[config.mk]
export PLATFORM = asap7
export DESIGN_NAME = granule_stage_sequencer
export DESIGN_NICKNAME = d
export VERILOG_FILES = /design/src/rtl/granule_stage_sequencer_pkg.sv /design/src/rtl/granule_stage_sequencer_stage_watchdog.sv /design/src/rtl/granule_stage_sequencer.sv
export SDC_FILE = /design/constraint.sdc
export NUM_CORES = 1
export LEC_CHECK = 0
export ABC_AREA = 1
export BUFFER_PORTS_ARGS = -buffer_cell BUFx2_ASAP7_75t_R
export CORE_MARGIN = 1
export CORE_UTILIZATION = 34
export CORNER = WC
export DETAILED_ROUTE_END_ITERATION = 8
export PLACE_DENSITY = 0.65
export SYNTH_ARGS = -nofsm -noshare
export SYNTH_HDL_FRONTEND = slang
export SYNTH_SLANG_ARGS = --single-unit
[constraint.sdc]
# times in ps, capacitances in fF
create_clock -name clk -period 650 [get_ports clk]
set_clock_uncertainty 5 [all_clocks]
set_input_delay 32.5 -clock clk [delete_from_list [all_inputs] [get_ports clk]]
set_output_delay 32.5 -clock clk [all_outputs]
set_load 0.5 [all_outputs]
[src/rtl/granule_stage_sequencer_pkg.sv]
// Shared definitions for the granule stage sequencer: stage indices, FSM encoding
// and the default watchdog limit.
package granule_stage_sequencer_pkg;

    localparam int STAGE_HUFFMAN    = 0;
    localparam int STAGE_REQUANTIZE = 1;
    localparam int STAGE_REORDER    = 2;
    localparam int STAGE_STEREO     = 3;
    localparam int STAGE_ANTIALIAS  = 4;
    localparam int STAGE_IMDCT      = 5;

    localparam int DEFAULT_TIMEOUT_CYCLES = 65535;

    typedef enum logic [1:0] {
        ST_IDLE  = 2'd0,
        ST_WAIT  = 2'd1,
        ST_ABORT = 2'd2
    } seq_state_e;

endpackage

[src/rtl/granule_stage_sequencer_stage_watchdog.sv]
// Per-stage watchdog: clearable saturating cycle counter with a registered
// one-cycle expiry pulse raised in the cycle the count reaches TIMEOUT_CYCLES.
module stage_watchdog
    import granule_stage_sequencer_pkg::*;
#(
    parameter int TIMEOUT_CYCLES = DEFAULT_TIMEOUT_CYCLES
) (
    input  logic clk,
    input  logic rst,
    input  logic clear,
    input  logic enable,
    output logic expired
);

    localparam int CW = $clog2(TIMEOUT_CYCLES + 1);

    logic [CW-1:0] count_q, count_d;
    logic          expired_q, expired_d;

    // Saturates at the limit so a single expiry yields exactly one pulse.
    always_comb begin
        count_d   = count_q;
        expired_d = 1'b0;
        if (clear) begin
            count_d = '0;
        end else if (enable && (count_q != CW'(TIMEOUT_CYCLES))) begin
            count_d   = count_q + 1'b1;
            expired_d = (count_q == CW'(TIMEOUT_CYCLES - 1));
        end
    end

    always_ff @(posedge clk) begin
        if (!rst) begin
            count_q   <= '0;
            expired_q <= 1'b0;
        end else begin
            count_q   <= count_d;
            expired_q <= expired_d;
        end
    end

    assign expired = expired_q;

endmodule

[src/rtl/granule_stage_sequencer.sv]
// Frame scheduler: pulses each decode stage in order, once per granule, waiting for
// each stage's done, and aborts the frame if a stage stalls past the watchdog limit.
module granule_stage_sequencer
    import granule_stage_sequencer_pkg::*;
#(
    parameter int NUM_STAGES         = 6,
    parameter int GRANULES_PER_FRAME = 2,
    parameter int TIMEOUT_CYCLES     = DEFAULT_TIMEOUT_CYCLES,
    localparam int GW = (GRANULES_PER_FRAME > 1) ? $clog2(GRANULES_PER_FRAME) : 1
) (
    input  logic                  clk,
    input  logic                  rst,
    input  logic                  frame_start,
    output logic [NUM_STAGES-1:0] stage_ready,
    input  logic [NUM_STAGES-1:0] stage_done,
    output logic [GW-1:0]         granule_index,
    output logic [3:0]            active_stage,
    output logic                  busy,
    output logic                  frame_done,
    output logic                  timeout_error,
    output logic                  protocol_error
);

    seq_state_e            state_q, state_d;
    logic [NUM_STAGES-1:0] stage_ready_q, stage_ready_d;
    logic [GW-1:0]         granule_q, granule_d;
    logic [3:0]            active_q, active_d;
    logic                  frame_done_q, frame_done_d;
    logic                  perr_q, perr_d;

    logic                  in_wait;
    logic                  done_accept;
    logic                  last_stage;
    logic                  last_granule;
    logic                  expired;
    logic [NUM_STAGES-1:0] active_mask;
    logic [NUM_STAGES-1:0] stray_done;

    assign in_wait      = (state_q == ST_WAIT);
    assign active_mask  = NUM_STAGES'(1) << active_q;
    assign last_stage   = (active_q == 4'(NUM_STAGES - 1));
    assign last_granule = (granule_q == GW'(GRANULES_PER_FRAME - 1));
    // The cycle a stage is kicked its done is not yet meaningful.
    assign done_accept  = in_wait && !(|stage_ready_q) && |(stage_done & active_mask);

    for (genvar gi = 0; gi < NUM_STAGES; gi++) begin : g_stray
        assign stray_done[gi] = stage_done[gi] && (active_q != 4'(gi));
    end

    stage_watchdog #(
        .TIMEOUT_CYCLES(TIMEOUT_CYCLES)
    ) u_watchdog (
        .clk    (clk),
        .rst    (rst),
        .clear  (|stage_ready_d),
        .enable (in_wait),
        .expired(expired)
    );

    always_ff @(posedge clk) begin
        if (!rst) begin
            state_q       <= ST_IDLE;
            stage_ready_q <= '0;
            granule_q     <= '0;
            active_q      <= '0;
            frame_done_q  <= 1'b0;
            perr_q        <= 1'b0;
        end else begin
            state_q       <= state_d;
            stage_ready_q <= stage_ready_d;
            granule_q     <= granule_d;
            active_q      <= active_d;
            frame_done_q  <= frame_done_d;
            perr_q        <= perr_d;
        end
    end

    // A done that coincides with watchdog expiry takes priority.
    always_comb begin
        state_d = state_q;
        case (state_q)
            ST_IDLE:  if (frame_start) state_d = ST_WAIT;
            ST_WAIT: begin
                if (done_accept) begin
                    if (last_stage && last_granule) state_d = ST_IDLE;
                end else if (expired) begin
                    state_d = ST_ABORT;
                end
            end
            ST_ABORT: state_d = ST_IDLE;
            default:  state_d = ST_IDLE;
        endcase
    end

    always_comb begin
        stage_ready_d = '0;
        frame_done_d  = 1'b0;
        granule_d     = granule_q;
        active_d      = active_q;
        perr_d        = perr_q | (in_wait && ((|stray_done) || frame_start));
        case (state_q)
            ST_IDLE: begin
                if (frame_start) begin
                    granule_d     = '0;
                    active_d      = 4'(STAGE_HUFFMAN);
                    stage_ready_d = NUM_STAGES'(1);
                end
            end
            ST_WAIT: begin
                if (done_accept) begin
                    if (!last_stage) begin
                        active_d      = active_q + 4'd1;
                        stage_ready_d = active_mask << 1;
                    end else if (!last_granule) begin
                        granule_d     = granule_q + GW'(1);
                        active_d      = 4'(STAGE_HUFFMAN);
                        stage_ready_d = NUM_STAGES'(1);
                    end else begin
                        frame_done_d  = 1'b1;
                    end
                end
            end
            default: ;
        endcase
    end

    assign stage_ready    = stage_ready_q;
    assign granule_index  = granule_q;
    assign active_stage   = active_q;
    assign busy           = in_wait;
    assign frame_done     = frame_done_q;
    assign timeout_error  = (state_q == ST_ABORT);
    assign protocol_error = perr_q;

endmodule

[asap7_excerpts/config.mk]
# Excerpt of asap7/config.mk
# A value set with ?= is a default, which the design's own settings replace.
export DONT_USE_CELLS          = *x1p*_ASAP7* *xp*_ASAP7*
export DONT_USE_CELLS          += SDF* ICG*
export IO_PLACER_H             ?= M4
export IO_PLACER_V             ?= M5
export MIN_ROUTING_LAYER       ?= M2
export MIN_CLK_ROUTING_LAYER   ?= M4
export MAX_ROUTING_LAYER       ?= M7
[asap7_excerpts/tech.lef]
# Excerpt of asap7/lef/asap7_tech_1x_201209.lef
LAYER M2
  TYPE ROUTING ;
  DIRECTION HORIZONTAL ;
  WIDTH 0.018 ;
  PITCH 0.045 0.036 ;
END M2
LAYER M3
  TYPE ROUTING ;
  DIRECTION VERTICAL ;
  PITCH 0.036 ;
  WIDTH 0.018 ;
END M3
LAYER M4
  TYPE ROUTING ;
  DIRECTION HORIZONTAL ;
  PITCH 0.048 ;
  WIDTH 0.024 ;
END M4
LAYER M5
  TYPE ROUTING ;
  DIRECTION VERTICAL ;
  PITCH 0.048 ;
  WIDTH 0.024 ;
END M5
LAYER M6
  TYPE ROUTING ;
  DIRECTION HORIZONTAL ;
  PITCH 0.064 ;
  WIDTH 0.032 ;
END M6
LAYER M7
  TYPE ROUTING ;
  DIRECTION VERTICAL ;
  PITCH 0.064 ;
  WIDTH 0.032 ;
  TYPE ROUTING ;
  DIRECTION VERTICAL ;
END M7
# Excerpt of asap7/lef/asap7sc7p5t_28_R_1x_220121a.lef
SITE asap7sc7p5t
  CLASS CORE ;
  SIZE 0.054 BY 0.270 ;
END asap7sc7p5t
[asap7_excerpts/setRC.tcl]
# Excerpt of asap7/setRC.tcl
# Resistance in kohm and capacitance in fF, per um of wire. Final timing uses extracted values instead.
set_layer_rc -layer M2 -resistance 4.62311E-02 -capacitance 1.84542E-01
set_layer_rc -layer M3 -resistance 3.63251E-02 -capacitance 1.53955E-01
set_layer_rc -layer M4 -resistance 2.03083E-02 -capacitance 1.89434E-01
set_layer_rc -layer M5 -resistance 1.93005E-02 -capacitance 1.71593E-01
set_layer_rc -layer M6 -resistance 1.18619E-02 -capacitance 1.76146E-01
set_layer_rc -layer M7 -resistance 1.25311E-02 -capacitance 1.47030E-01
set_wire_rc -signal -resistance 3.23151E-02 -capacitance 1.73323E-01
set_wire_rc -clock -resistance 5.13971E-02 -capacitance 1.44549E-01
[asap7_excerpts/cells.lib]
/* Parts of the Liberty data used for synthesis and timing (excerpt, values as in the source).
   Cells: for some kinds of gate, the type with the most total area after synthesis of run 1. It
   also covers part of the worst setup path after synthesis of run 1. Some of that path's arcs have
   their delay table, in full. All files have the units and conditions of the first. Other cells,
   attributes and tables are omitted. */
/* asap7/lib/NLDM/asap7sc7p5t_AO_RVT_SS_nldm_211120.lib.gz */
library (asap7sc7p5t_AO_RVT_SS_nldm_211120) {
  delay_model : table_lookup;
  capacitive_load_unit (1,ff);
  leakage_power_unit : "1pW";
  time_unit : "1ps";
  voltage_unit : "1V";
  input_threshold_pct_fall : 50;
  input_threshold_pct_rise : 50;
  nom_temperature : 100;
  nom_voltage : 0.63;
  output_threshold_pct_fall : 50;
  output_threshold_pct_rise : 50;
  slew_lower_threshold_pct_fall : 10;
  slew_lower_threshold_pct_rise : 10;
  slew_upper_threshold_pct_fall : 90;
  slew_upper_threshold_pct_rise : 90;
  operating_conditions (PVT_0P63V_100C) {
    process : 1;
    temperature : 100;
    voltage : 0.63;
  }
  lu_table_template (delay_template_7x7_x1) {
    variable_1 : input_net_transition;
    variable_2 : total_output_net_capacitance;
  }
  cell (AOI21x1_ASAP7_75t_R) {
    area : 0.11664;
    pin (Y) {
      direction : output;
      function : "(!A1 * !B) + (!A2 * !B)";
      timing () {
        related_pin : "A2";
        timing_sense : negative_unate;
        timing_type : combinational;
        cell_rise (delay_template_7x7_x1) {
          index_1 ("5, 10, 20, 40, 80, 160, 320");
          index_2 ("0.36, 0.72, 1.44, 2.88, 5.76, 11.52, 23.04");
          values ( \
            "12.5109, 14.838, 19.4455, 28.5967, 46.8341, 83.2848, 156.095", \
            "13.9075, 16.2542, 20.8773, 30.0598, 48.3105, 84.7338, 157.555", \
            "16.424, 18.8221, 23.4439, 32.6812, 50.951, 87.3792, 160.26", \
            "19.9613, 22.8421, 28.1972, 37.7186, 55.9967, 92.5412, 165.263", \
            "24.6821, 28.2825, 34.9589, 46.445, 66.3129, 102.806, 175.137", \
            "30.551, 35.4307, 43.721, 58.2718, 82.5245, 122.307, 196.061", \
            "38.846, 44.9548, 55.9164, 74.4732, 104.993, 154.73, 236.706" \
          );
        }
      }
    }
    pin (A1) {
      direction : input;
      capacitance : 1.02945;
    }
    pin (A2) {
      direction : input;
      capacitance : 0.885352;
    }
    pin (B) {
      direction : input;
      capacitance : 1.06635;
    }
  }
}
/* asap7/lib/NLDM/asap7sc7p5t_INVBUF_RVT_SS_nldm_220122.lib.gz */
library (asap7sc7p5t_INVBUF_RVT_SS_nldm_211120) {
  lu_table_template (delay_template_7x7_x1) {
    variable_1 : input_net_transition;
    variable_2 : total_output_net_capacitance;
  }
  cell (BUFx12f_ASAP7_75t_R) {
    area : 0.26244;
    pin (Y) {
      direction : output;
      function : "A";
      timing () {
        related_pin : "A";
        timing_sense : positive_unate;
        timing_type : combinational;
        cell_fall (delay_template_7x7_x1) {
          index_1 ("5, 10, 20, 40, 80, 160, 320");
          index_2 ("5.76, 11.52, 23.04, 46.08, 92.16, 184.32, 368.64");
          values ( \
            "23.6918, 27.183, 32.9669, 43.2012, 62.624, 100.929, 177.244", \
            "25.4986, 28.969, 34.8363, 45.0602, 64.4995, 102.77, 179.099", \
            "29.0593, 32.5401, 38.3437, 48.5893, 68.0338, 106.332, 182.655", \
            "35.9052, 39.4659, 45.3064, 55.5714, 74.96, 113.255, 189.539", \
            "45.8674, 49.6192, 55.7432, 66.1975, 85.6424, 123.823, 200.111", \
            "59.0847, 63.2252, 69.7302, 80.5908, 100.303, 138.447, 214.637", \
            "76.0352, 80.6907, 87.8992, 99.342, 119.361, 157.613, 233.772" \
          );
        }
      }
    }
    pin (A) {
      direction : input;
      capacitance : 2.17579;
    }
  }
}
/* asap7/lib/NLDM/asap7sc7p5t_OA_RVT_SS_nldm_211120.lib.gz */
library (asap7sc7p5t_OA_RVT_SS_nldm_211120) {
  cell (OAI21x1_ASAP7_75t_R) {
    area : 0.11664;
    leakage_power () {
      value : 1909.21;
    }
    pin (Y) {
      direction : output;
      function : "(!A1 * !A2) + (!B)";
    }
    pin (A1) {
      direction : input;
      capacitance : 1.02824;
    }
    pin (A2) {
      direction : input;
      capacitance : 0.874367;
    }
    pin (B) {
      direction : input;
      capacitance : 1.16756;
    }
  }
}
/* asap7/lib/NLDM/asap7sc7p5t_SEQ_RVT_SS_nldm_220123.lib */
library (asap7sc7p5t_SEQ_RVT_SS_nldm_220123) {
  cell (DFFHQNx1_ASAP7_75t_R) {
    area : 0.2916;
    leakage_power () {
      value : 3148.24;
    }
    pin (QN) {
      direction : output;
      function : "IQN";
    }
    pin (CLK) {
      direction : input;
      capacitance : 0.446638;
    }
    pin (D) {
      direction : input;
      capacitance : 0.524726;
    }
    ff (IQN,IQNN) {
      clocked_on : "CLK";
      next_state : "!D";
    }
  }
}
/* asap7/lib/NLDM/asap7sc7p5t_SIMPLE_RVT_SS_nldm_211120.lib.gz */
library (asap7sc7p5t_SIMPLE_RVT_SS_nldm_211120) {
  cell (NAND2x1_ASAP7_75t_R) {
    area : 0.08748;
    leakage_power () {
      value : 1019.9;
    }
    pin (Y) {
      direction : output;
      function : "(!A) + (!B)";
    }
    pin (A) {
      direction : input;
      capacitance : 0.924899;
    }
    pin (B) {
      direction : input;
      capacitance : 0.924444;
    }
  }
  cell (NOR3x2_ASAP7_75t_R) {
    area : 0.2916;
    leakage_power () {
      value : 3420.83;
    }
    pin (Y) {
      direction : output;
      function : "(!A * !B * !C)";
    }
    pin (A) {
      direction : input;
      capacitance : 2.50344;
    }
    pin (B) {
      direction : input;
      capacitance : 2.43679;
    }
    pin (C) {
      direction : input;
      capacitance : 2.24021;
    }
  }
}
# After elaboration in Yosys (flattened, before gate mapping)
# Index checks and enable logic that the tools add are counted.
word_totals:
  reg_bits: 32
  input_bits: 9
  out_inout_bits: 15
  wordCells: 78
op_classes:
  addsub: 3
  eq_ne: 16
  n_shift: 1
  mux: 21
  n_bitwise: 4
  n_reduce_logical: 25
ops:
  columns: ["cell", "n"]
  rows:
  - ["$reduce_or 6->1", 3]
  - ["$add 16x1->16 const B", 1]
  - ["$eq 16x16->1 const B", 1]
  - ["$mux 4", 4]
  - ["$ne 16x16->1 const B", 1]
  - ["$mux 6", 2]
  - ["$pmux 6 s2", 1]
  - ["$reduce_and 4->1", 3]
  - ["$logic_and 1x1->1", 11]
  - ["$mux 2", 4]
  - ["$ne 4x2->1 const B", 2]
  - ["$ne 4x3->1 const B", 2]
  - ["$pmux 4 s2", 1]
  - ["$reduce_or 8->1", 1]
  - ["$mux 1", 7]
  - ["$reduce_or 7->1", 1]
  - ["$and 6x6->6", 1]
  - ["$shl 1x4->6 const A", 1]
  - ["$add 4x1->4 const B", 1]
  - ["$eq 4x3->1 const B", 1]
  - ["$ne 2x1->1 const B", 2]
  - ["$ne 4x1->1 const B", 1]
  - ["$pmux 2 s2", 1]
  - ["$reduce_bool 4->1", 1]
  - ["other kinds (15)", 16]

# Depth between registers and ports, before layout
# Gate-level depths: netlist of run 1.
depth:
  depth_word: 7
  mapped_depth: 12
  ltp_nobuf: 10

# Modules after synthesis
# From an unflattened synthesis of run 1, not the netlist that was laid out.
unflattened:
  cells_unflattened: 258
  area_unflattened_um2: 30.472
modules_own_cells:
  columns: ["mod", "instances", "cells_each", "area_each_um2", "seq_area_each_um2"]
  rows:
  - ["stage_watchdog", 1, 134, 15.542, 4.957]
  - ["granule_stage_sequencer", 1, 124, 14.930, 4.374]

# Least setup slack after synthesis of run 1
# Ideal clock, no wire load.
synth_path:
  path_kind: "flip-flop to flip-flop"
  startpoint: "register active_q[0] (netlist: active_stage[0])"
  endpoint: "register u_watchdog.count_q[10]"
  setup_ps: 30.0
  t_arrival_ps: 472.5
  required_ps: 615.0
  slack_ps: 142.5
  path_stages_with_launch: 11
  n_path_buf: 2
  synth_period_minus_slack_ps: 507.5
  path_cell_list: "DFFHQNx1 AND2x2 NAND2x1 INVx1 AOI22x1 AOI21x1 AOI21x1 OAI21x1 BUFx6f BUFx12f NOR3x2"
synth_via:
  elab_chain_len: 7
  word_cells_on_any_way: 9
  classes_between: "eq/ne: 1; shift: 1; mux: 3; bitwise: 1; reduce/logical: 3"
synth_lines:
  columns: ["element", "line_no", "rtl"]
  rows:
  - ["start: declaration", "granule_stage_sequencer.sv:27", "logic [3:0] active_q, active_d;"]
  - ["start signal: assignment", "granule_stage_sequencer.sv:72", "active_q <= active_d;"]
  - ["$shl 1x4->6", "granule_stage_sequencer.sv:40", "assign active_mask = NUM_STAGES'(1) << active_q;"]
  - ["$and 6x6->6", "granule_stage_sequencer.sv:44", "assign done_accept = in_wait && !(|stage_ready_q) && |(stage_done & active_mask);"]
  - ["$reduce_or 6->1", "granule_stage_sequencer.sv:44", null]
  - ["$logic_and 1x1->1", "granule_stage_sequencer.sv:44", null]
  - ["$mux 6 *", "granule_stage_sequencer.sv:110", "if (done_accept) begin"]
  - ["$pmux 6 s2 *", "granule_stage_sequencer.sv:101", "case (state_q)"]
  - ["$reduce_or 7->1 (no line) *", null, null]
  - ["end signal: assignment", "granule_stage_sequencer_stage_watchdog.sv:37", "count_q <= count_d;"]
  - ["end: declaration", "granule_stage_sequencer_stage_watchdog.sv:17", "logic [CW-1:0] count_q, count_d;"]
# Mark *: on every way between the ends. The rest lies on a longest branch, timed or not.
# A chain may end at the register's enable or synchronous reset.

# Final worst setup path of run 1
layout_path:
  startpoint: "register active_q[1] (netlist: active_stage[1])"
  endpoint: "register u_watchdog.count_q[4]"
# The elaborated chain is that of the path after synthesis.

# Cells and area after synthesis of run 1, for the excerpt's cell types
synth_cells_by_type:
  columns: ["cell", "n", "area_um2"]
  rows:
  - ["DFFHQNx1", 32, 9.331]
  - ["NOR3x2", 10, 2.916]
  - ["OAI21x1", 16, 1.866]
  - ["NAND2x1", 20, 1.750]
  - ["AOI21x1", 8, 0.933]
  - ["BUFx12f", 2, 0.525]
  - ["other types (23)", 134, 12.889]
  - ["total", 222, 30.210]

# Worst setup path after synthesis of run 1, arc by arc
# Ideal clock, no wire load.
synth_path_start:
  path_kind: "flip-flop to flip-flop"
  launch_clock_arrival_ps: 0.0
synth_arcs:
  columns: ["cell", "pins", "edge_in_out", "input_slew_ps", "output_load_fF", "cell_delay_ps", "out_arrival_ps"]
  rows:
  - ["DFFHQNx1", "CLK->QN", "rise->fall", 0.0, 6.56, 111.9, 111.9]
  - ["AND2x2", "A->Y", "fall->fall", 88.9, 0.89, 54.3, 166.2]
  - ["NAND2x1", "A->Y", "fall->rise", 15.9, 1.99, 27.2, 193.5]
  - ["INVx1", "A->Y", "rise->fall", 39.1, 1.40, 22.9, 216.4]
  - ["AOI22x1", "B1->Y", "fall->rise", 23.7, 1.02, 25.0, 241.3]
  - ["AOI21x1", "A1->Y", "rise->fall", 32.2, 4.61, 37.5, 278.8]
  - ["AOI21x1", "A2->Y", "fall->rise", 52.4, 6.58, 64.4, 343.2]
  - ["OAI21x1", "A2->Y", "rise->fall", 105.1, 1.12, 30.1, 373.4]
  - ["BUFx6f", "A->Y", "fall->fall", 33.4, 10.80, 41.8, 415.1]
  - ["BUFx12f", "A->Y", "fall->fall", 25.5, 24.96, 41.1, 456.2]
  - ["NOR3x2", "A->Y", "fall->rise", 29.9, 0.52, 16.3, 472.5]
synth_path_end:
  t_arrival_ps: 472.5
  required_ps: 615.0
  slack_ps: 142.5

==> metrics, run 1 <==
Final Max Slew Viols 0; outcome finished, final reports clean; Combinational Power Share 22.0%; Inst Count DP 310; Remaining DRCs 0; routed wl M3 206 um; min cycle time layout 586 ps; port bufs 23; Worst slew margin 40.1%; Hold Violations, Final 0; Die Ht 11.4 um; Post-Route WL 436 um; Post-Syn Area 30.2 um^2; Synth cell types 29; Post-Layout Cell Count 320; routed vias/inst 5.54; gr ovfl total 0; Final #Nets 260; CP required 714 ps; synthesized flop and latch total 32; Clock Latency Late Sink 77 ps; total die area 131 um^2; fin crit share 90.1%; 1st-iter DRT viols 70; row count 34; routed vias 1773; ys async rst share 0%; Seq/Total Area, Yosys 30.9%; Util after Layout 39.5%; Detailed Place HPWL 342 um; unrepaired setup endpoints after global routing false; io pins 24; Main synth FF type DFFHQNx1; synth cell count leaders DFFHQNx1, INVx1, NOR2x1, NAND2x1, OAI21x1; Max IR drop VDD 835 uV; critical path's largest stage delay 160 ps; Startpoint Class flop; final instance area 34.0 um^2; Placer Congestion 0.524; WL per Instance 1.36 um; P_leak 397 nW; Post-CTS Repair Setup Buffers 0; FILL cells 402; M2 wire length 200 um; vias in the first global route 1718; maxcap violations 0; proportion of layout cells with a drive suffix above 1 32.5%; Layout area overhead 12.7%; count leader, synth DFFHQNx1; PostCTS Resize Cnt 0; core region area 86.3 um^2; Gate Count Post-Synth 222; Post-Syn Nets 231; Setup TNS Final 0 ps; CP Data Arrival Time 650 ps; Seq pwr share 49.2%; FF+latch area 9.33 um^2; Setup Viol. Count Final 0; Sw Pwr 0.0000314 W; CTS Root Cell BUFx2; CP Max Fanout 17; htree depth 2; CP Cell Sequence NAND2x2, NOR2x1, NAND2x1, NAND2x1, NOR2x1, AOI21x1, AOI21x1, OAI21x1, BUFx3, NOR3x1; post-synth top area share 30.9%; Crit. End Element flop; Clk pwr share 28.8%; CTS tree built; first drt pass iteration count 2; maximum clock insertion buffer count 2; first-pass GRT wire length 758 um; switching share of power 31.3%; Num CTS Buffers 5; worst slew pin tran 192 ps; Starting Density 35.0%; hold crit path type in -> reg; biggest area consumer among synthesized cells DFFHQNx1; slowest cell on the critical path DFFHQNx1; GRT Overall Usage 4.31%; WL M4 22 um; Int Pwr 0.0000684 W; clock slew at reported path FFs 51 ps; critical path class reg -> reg; Post-CTS Hold Fix Bufs 2; fmax 1710 MHz; Synth warnings 1; Power Dens Cells 2940 nW/um^2; Multi-input gate area 18.2 um^2; mean post-synth cell area 0.136 um^2; largest net degree at the start of global routing 18; CTS Sinks 32; synth top area cells DFFHQNx1, NOR3x2, NOR2x1; die width 11.4 um; ANT cells 0; post-route ant nets 0; Area after DPL 33.2 um^2
## flip-flops by register name (all words and copies together), names as in the netlist
signal / cells
stage_ready: 6
protocol_error: 1
active_stage: 4
frame_done: 1
u_watchdog.count_q: 16
state_q: 2
granule_index: 1
u_watchdog.expired: 1
## metrics by stage
step | hold WS (ps) | power (W) | setup slack, ps
after floorplan | 32.9 | 0.0000715 | 142
final | 19.1 | 0.000100 | 64.4
after global routing | 13.8 | 0.000104 | 33.6
after detailed placement | 74.2 | 0.0000733 | 78.7
after global placement | 73.1 | 0.0000733 | 87.4
after CTS | 17.5 | 0.000101 | 64.6
## layout by cell type (no fill, tap or decap), types with 8 or more instances in the layout
cell       n
AND2x2     9
NAND2x1   20
AOI21x1    8
OAI21x1   16
AND3x1    14
BUFx2     33
NOR3x2    10
DFFHQNx1  32
NOR2x1    23
NOR3x1     9
INVx1     29
## cells by family (layout without fill, tap and decap cells)
logic type | after synthesis | count (layout) | share of synthesized area, %
flip-flops | 32 | 32 | 30.9
XOR/XNOR | 9 | 9 | 4.78
AO/OA/AOI/OAI | 35 | 35 | 13.2
AND/OR/NAND/NOR | 105 | 105 | 42.2
buffers and inverters | 41 | 71 | 8.93
## per-layer routing
metal	vias to the layer above	part of all wire, %	global-route usage, %
M7	-	0	0
M6	0	0	0
M5	0	1.6	0.933
M4	12	5.0	1.35
M3	63	47	8.25
M2	933	46	10.5
M1	765	-	-
## final cells by class
| class | count | area share [%] |
|---|---|---|
| Clock inverter | 1 | 0.214 |
| Timing Repair Buffer | 29 | 6.38 |
| Clock buffer | 7 | 1.88 |
| Multi-Input combinational cell | 149 | 53.4 |
| Tap cell | 68 | 5.82 |
| Inverter | 34 | 4.88 |
| Sequential cell | 32 | 27.4 |
## power groups by stage
stage / Sequential (W) / Clock (W) / Combinational, W
4_1_cts: 0.0000493 / 0.0000296 / 0.0000223
5_1_grt: 0.0000494 / 0.0000310 / 0.0000234
6_report: 0.0000493 / 0.0000289 / 0.0000220
3_5_place_dp: 0.0000513 / 0 / 0.0000220
3_3_place_gp: 0.0000513 / 0 / 0.0000220
2_1_floorplan: 0.0000506 / 0 / 0.0000210
## final timing paths
kind,from,end,slack (ps),depth (start not counted)
setup / recovery,active_stage[1]$_SDFFE_PN0P_,u_watchdog.count_q[4]$_SDFFE_PP0P_,64,10
setup reg to reg,active_stage[1]$_SDFFE_PN0P_,u_watchdog.count_q[4]$_SDFFE_PP0P_,64,10
hold reg to reg,protocol_error$_SDFF_PN0_,protocol_error$_SDFF_PN0_,73,1
hold / removal,stage_done[4],protocol_error$_SDFF_PN0_,19,4
## worst max-delay path: cells and delay by family, from the launching register on
family | cells | cell delay [ps]
buf+inv | 1 | 102
simple gates | 6 | 174
compound gates | 3 | 128
flops | 1 | 160
Power figures use the tool's default switching activity.
==> run 2: changes to the inputs <==
ABC_AREA = not set   (was 1)
PLACE_DENSITY = 0.66   (was 0.65)
==> run 2 against run 1 <==
  * Register-to-register slack improved by 40 ps
  * Non-clock buffer count shrank 2
  * Die area decreased by 19%
  * Sequential power fell by 4.3%
  * Total power down 16%
  * Sequential cell count unchanged
  * Global-route usage grew 0.47 points
  * Worst setup slack better by 40 ps
  * Largest cell class unchanged
  * Utilization rose by 1.2 points
  * Critical path depth decreased by 4
==> metrics, run 2 <==
outcome finished, final reports clean; synth top area cells DFFHQNx1, AND2x2, AND3x1; Setup TNS Final 0 ps; CTS Root Cell BUFx2; Post-Syn Area 23.4 um^2; Die Ht 10.3 um; ANT cells 0; row count 30; min cycle time layout 546 ps; switching share of power 23.9%; clock slew at reported path FFs 44 ps; fin crit share 84.0%; worst hold margin 5.49 ps; Startpoint Class flop; WL M4 23 um; die width 10.3 um; unrepaired setup endpoints after global routing false; core region area 66.9 um^2; proportion of layout cells with a drive suffix above 1 34.6%; WL per Instance 1.45 um; Synth warnings 1; count leader, synth DFFHQNx1; hold crit path type in -> reg; Seq/Total Area, Yosys 39.9%; mean post-synth cell area 0.123 um^2; Hold Violations, Final 0; Power Dens Cells 3080 nW/um^2; Sw Pwr 0.0000201 W; Main synth FF type DFFHQNx1; maxcap violations 0; Gate Count Post-Synth 190; PostCTS Resize Cnt 0; Remaining DRCs 0; synthesized flop and latch total 32; critical path class reg -> reg; routed vias/inst 5.96; M2 wire length 174 um; Clk pwr share 31.7%; post-route ant nets 0; worst slew pin tran 157 ps; most frequent cells in the layout BUFx2, DFFHQNx1, INVx1; total die area 106 um^2; maximum clock insertion buffer count 2; routed wl M3 184 um; first-pass GRT wire length 663 um; CP Max Fanout 4; 1st-iter DRT viols 27; CTS tree built; vias in the first global route 1494; routed vias 1652; Int Pwr 0.0000635 W; CTS Sinks 32; final instance area 27.2 um^2; Worst slew margin 51.0%; Post-Syn Nets 199; biggest area consumer among synthesized cells DFFHQNx1; Final #Nets 226; Post-CTS Repair Setup Buffers 0; port bufs 23; max reg flops 16; io pins 24; Setup Viol. Count Final 0; post-synth top area share 39.9%; Max IR drop VDD 808 uV; htree depth 2; Combinational Power Share 12.1%; Clock Latency Late Sink 74 ps; Top reg by flops u_watchdog.count_q; synth cell count leaders DFFHQNx1, INVx1, AND2x2, AND3x1, NAND2x1; Crit. End Element flop; CP required 697 ps; Placer Congestion 0.528; Post-Route WL 401 um; first drt pass iteration count 2; GRT Overall Usage 4.78%; Layout area overhead 16.3%; Synth cell types 27; gr ovfl total 0; Seq pwr share 56.2%; Final Max Slew Viols 0; CP Data Arrival Time 593 ps; fmax 1830 MHz; Detailed Place HPWL 303 um; Area after DPL 26.4 um^2; commonest non-fill, non-tap cell in the layout BUFx2; largest net degree at the start of global routing 17; Starting Density 35.0%; Post-CTS Hold Fix Bufs 2; Num CTS Buffers 5; P_leak 338 nW; ys async rst share 0%
-- run 2: logic make-up (layout without fill, tap and decap cells) --
group	count (synthesis)	after routing	synth area share, %
buffers and inverters	37	64	7.91
AOI/OAI and AO/OA	29	29	13.4
and+or+nand+nor	85	85	34.0
DFF	32	32	39.9
xor gates and xnor gates	7	7	4.80
-- run 2: worst max-delay path, cell delays in order, from the launching register on --
cell,delay [ps]
DFFHQNx1,97
OR5x1,86
OR5x1,89
OR4x2,81
OR3x1,61
XOR2x2,56
AND4x2,50
-- run 2: final cells by class --
type	count	area (um^2)
clock buffers	7	0.642
fillers	337	39.7
inverters	30	1.31
multi-input cells	121	12.2
flip-flops and latches	32	9.33
well taps	60	1.75
repair buffers	27	1.97
-- run 2: power groups by stage --
stage                     clock network, W   logic [W]  registers, W
after global placement                   0  0.00000997     0.0000491
after floorplan                          0  0.00000778     0.0000490
final                            0.0000266   0.0000101     0.0000472
after global routing             0.0000283   0.0000107     0.0000472
after detailed placement                 0  0.00000993     0.0000491
after CTS                        0.0000269   0.0000102     0.0000472
-- run 2: final timing paths --
path         slack (ps)                          startpoint                             endpoint  cells after the start
max                 104  u_watchdog.count_q[5]$_SDFFE_PP0P_  u_watchdog.count_q[14]$_SDFFE_PP0P_                      6
min                   5                                 rst         active_stage[3]$_SDFFE_PN0P_                      2
max reg2reg         104  u_watchdog.count_q[5]$_SDFFE_PP0P_  u_watchdog.count_q[14]$_SDFFE_PP0P_                      6
min reg2reg          86       u_watchdog.expired$_SDFF_PP0_              state_q[1]$_SDFFE_PN0P_                      2
-- run 2: routing by layer --
layer | up-vias | GRT usage (%) | part of all wire [%]
M5 | 0 | 2.45 | 4.7
M1 | 696 | - | -
M4 | 21 | 1.68 | 5.7
M6 | 0 | 0 | 0
M7 | - | 0 | 0
M3 | 69 | 8.56 | 46
M2 | 866 | 10.8 | 43
-- run 2: metrics by stage --
step | utilization [%] | power, W | setup WS, ps | cells
final | 40.7 | 0.0000839 | 104 | 277
after global routing | 40.7 | 0.0000862 | 92.4 | 277
after CTS | 40.7 | 0.0000842 | 104 | 277
after detailed placement | 39.5 | 0.0000591 | 111 | 268
after global placement | 39.5 | 0.0000591 | 112 | 268
after floorplan | - | 0.0000568 | 122 | 190
==> run 3: changes to the inputs <==
PLACE_DENSITY = 0.67   (was 0.66)
clock period = 490 ps   (was 650 ps; I/O delays follow)
==> run 3 against run 2 <==
  * Global-route usage is 0.21 points higher
  * Sequential power grew 32%
  * Worst setup slack got worse by 100 ps
==> metrics, run 3 (synthesized netlist as in run 2, its figures left out) <==
outcome finished, final reports clean; pre-CTS setup slack -1.52 ps; max reg flops 16; first drt pass iteration count 3; first-pass GRT wire length 694 um; critical path class reg -> reg; post-route ant nets 0; Crit path top cell by count OR5x1; Die Ht 10.3 um; CP Max Fanout 2; maxcap violations 0; worst slew pin tran 97.7 ps; Placer Congestion 0.548; FILL cells 370; Hold Violations, Final 0; Hold Path Cell Cnt 3; fmax 2060 MHz; Worst Setup Slack, final 3.84 ps; Hold EP active_stage[3]$_SDFFE_PN0P_; commonest non-fill, non-tap cell in the layout BUFx2; P_leak 376 nW; CP Cell Sequence OR5x1, OR5x1, OR4x2, OR3x1, XOR2x2, AND4x2; htree depth 2; Detailed Place HPWL 331 um; Power Dens Cells 3800 nW/um^2; min cycle time layout 486 ps; most frequent cells in the layout BUFx2, DFFHQNx1, INVx1; Multi-input gate area 12.2 um^2; Final #Nets 251; PostCTS Resize Cnt 0; R2R Setup Slk 4 ps; CTS Sinks 32; fin crit share 99.2%; Max IR drop VDD 949 uV; unrepaired setup endpoints after global routing true; CP required 537 ps; WL per Instance 1.38 um; Layout area overhead 24.0%; largest net degree at the start of global routing 15; Setup Viol. Count Final 0; Clock Latency Late Sink 75 ps; routed vias 1758; CTS Root Cell BUFx2; Post-Route WL 418 um; routed vias/inst 5.82; gr ovfl total 0; 1st-iter DRT viols 19; Num CTS Buffers 5; FF+latch area 9.33 um^2; Setup TNS Final 0 ps; row count 30; CP Data Arrival Time 533 ps; vias in the first global route 1646; slowest cell on the critical path DFFHQNx1; Starting Density 35.0%; ANT cells 0; delay-heaviest family, CP simple AND/OR/NAND/NOR gates; CTS tree built; Crit. End Element flop; critical path's largest stage delay 86 ps; die width 10.3 um; maximum clock insertion buffer count 2; GRT Overall Usage 4.99%; io pins 24; hold crit path type in -> reg; Worst Hold Launch rst; total die area 106 um^2; Worst slew margin 69.5%; CP Buf/Inv Count 0; clock slew at reported path FFs 46 ps; Top reg by flops u_watchdog.count_q; Critical R2R Launch u_watchdog.count_q[6]$_SDFFE_PP0P_; R2R Path End u_watchdog.count_q[14]$_SDFFE_PP0P_; Remaining DRCs 0; core region area 66.9 um^2; Post-Layout Cell Count 302; path depth of the worst reg2reg path 6; proportion of layout cells with a drive suffix above 1 41.3%; Final Max Slew Viols 0; Inst Count DP 290; Startpoint Class flop; port bufs 23
==> run 3: metal layers <==
metal	vias up	GRT usage (%)	wire length (um)
M4	20	1.42	25
M7	-	0	0
M1	746	-	-
M2	911	11.0	170
M5	0	2.41	20
M3	81	9.51	202
M6	0	0	0
==> run 3: layout make-up <==
cell class	instances	share of cell area, %
Clock buffer	7	2.06
Multi-Input combinational cell	121	42.1
Timing Repair Buffer	52	13.1
Sequential cell	32	32.2
Tap cell	60	6.03
Inverter	30	4.52
==> run 3: worst reg2reg max path, stage delays in order, from the launching register on <==
cell and delay, ps:
DFFHQNx1 86, OR5x1 80, OR5x1 67, OR4x2 71, OR3x1 52, XOR2x2 53, AND4x2 50
==> run 3: worst max-delay path by stage <==
| stage | end | cells after the start | start | slack, ps |
|---|---|---|---|---|
| 2_1_floorplan | u_watchdog.count_q[14]$_SDFFE_PP0P_ | 6 | u_watchdog.count_q[4]$_SDFFE_PP0P_ | -35 |
| 6_report | u_watchdog.count_q[14]$_SDFFE_PP0P_ | 6 | u_watchdog.count_q[6]$_SDFFE_PP0P_ | 4 |
| 3_5_place_dp | u_watchdog.count_q[14]$_SDFFE_PP0P_ | 6 | u_watchdog.count_q[6]$_SDFFE_PP0P_ | -2 |
| 5_1_grt | u_watchdog.count_q[14]$_SDFFE_PP0P_ | 6 | u_watchdog.count_q[6]$_SDFFE_PP0P_ | -8 |
| 3_3_place_gp | u_watchdog.count_q[14]$_SDFFE_PP0P_ | 6 | u_watchdog.count_q[6]$_SDFFE_PP0P_ | 1 |
| 4_1_cts | u_watchdog.count_q[14]$_SDFFE_PP0P_ | 6 | u_watchdog.count_q[5]$_SDFFE_PP0P_ | 0.3 |
==> run 3: repair_timing <==
item                                    in CTS  in global routing
setup buffers                                1                  1
pin swaps                                    2                  1
hold buffers                                 3                  0
endpoints found under the setup margin       1                  1
hold endpoints to repair                     6                  0
==> run 3: report_power, final <==
| part | total [W] | switching [W] | leakage, nW | internal, W |
|---|---|---|---|---|
| Clock | 0.0000332 | 0.0000193 | 8.49 | 0.0000139 |
| Combinational | 0.0000146 | 0.00000730 | 286 | 0.00000697 |
| Sequential | 0.0000624 | 0.000000685 | 81.3 | 0.0000616 |
| Total | 0.000110 | 0.0000273 | 376 | 0.0000825 |
==> run 3: metrics by stage <==
step	area [um^2]	total power (W)	util (%)	hold WS (ps)
after global routing	29.0	0.000113	43.4	17.4
after global placement	28.1	0.0000790	41.9	70.2
after CTS	28.9	0.000111	43.2	18.7
after detailed placement	28.1	0.0000791	41.9	71.0
after floorplan	23.4	0.0000752	-	27.5
final	29.0	0.000110	43.4	21.7
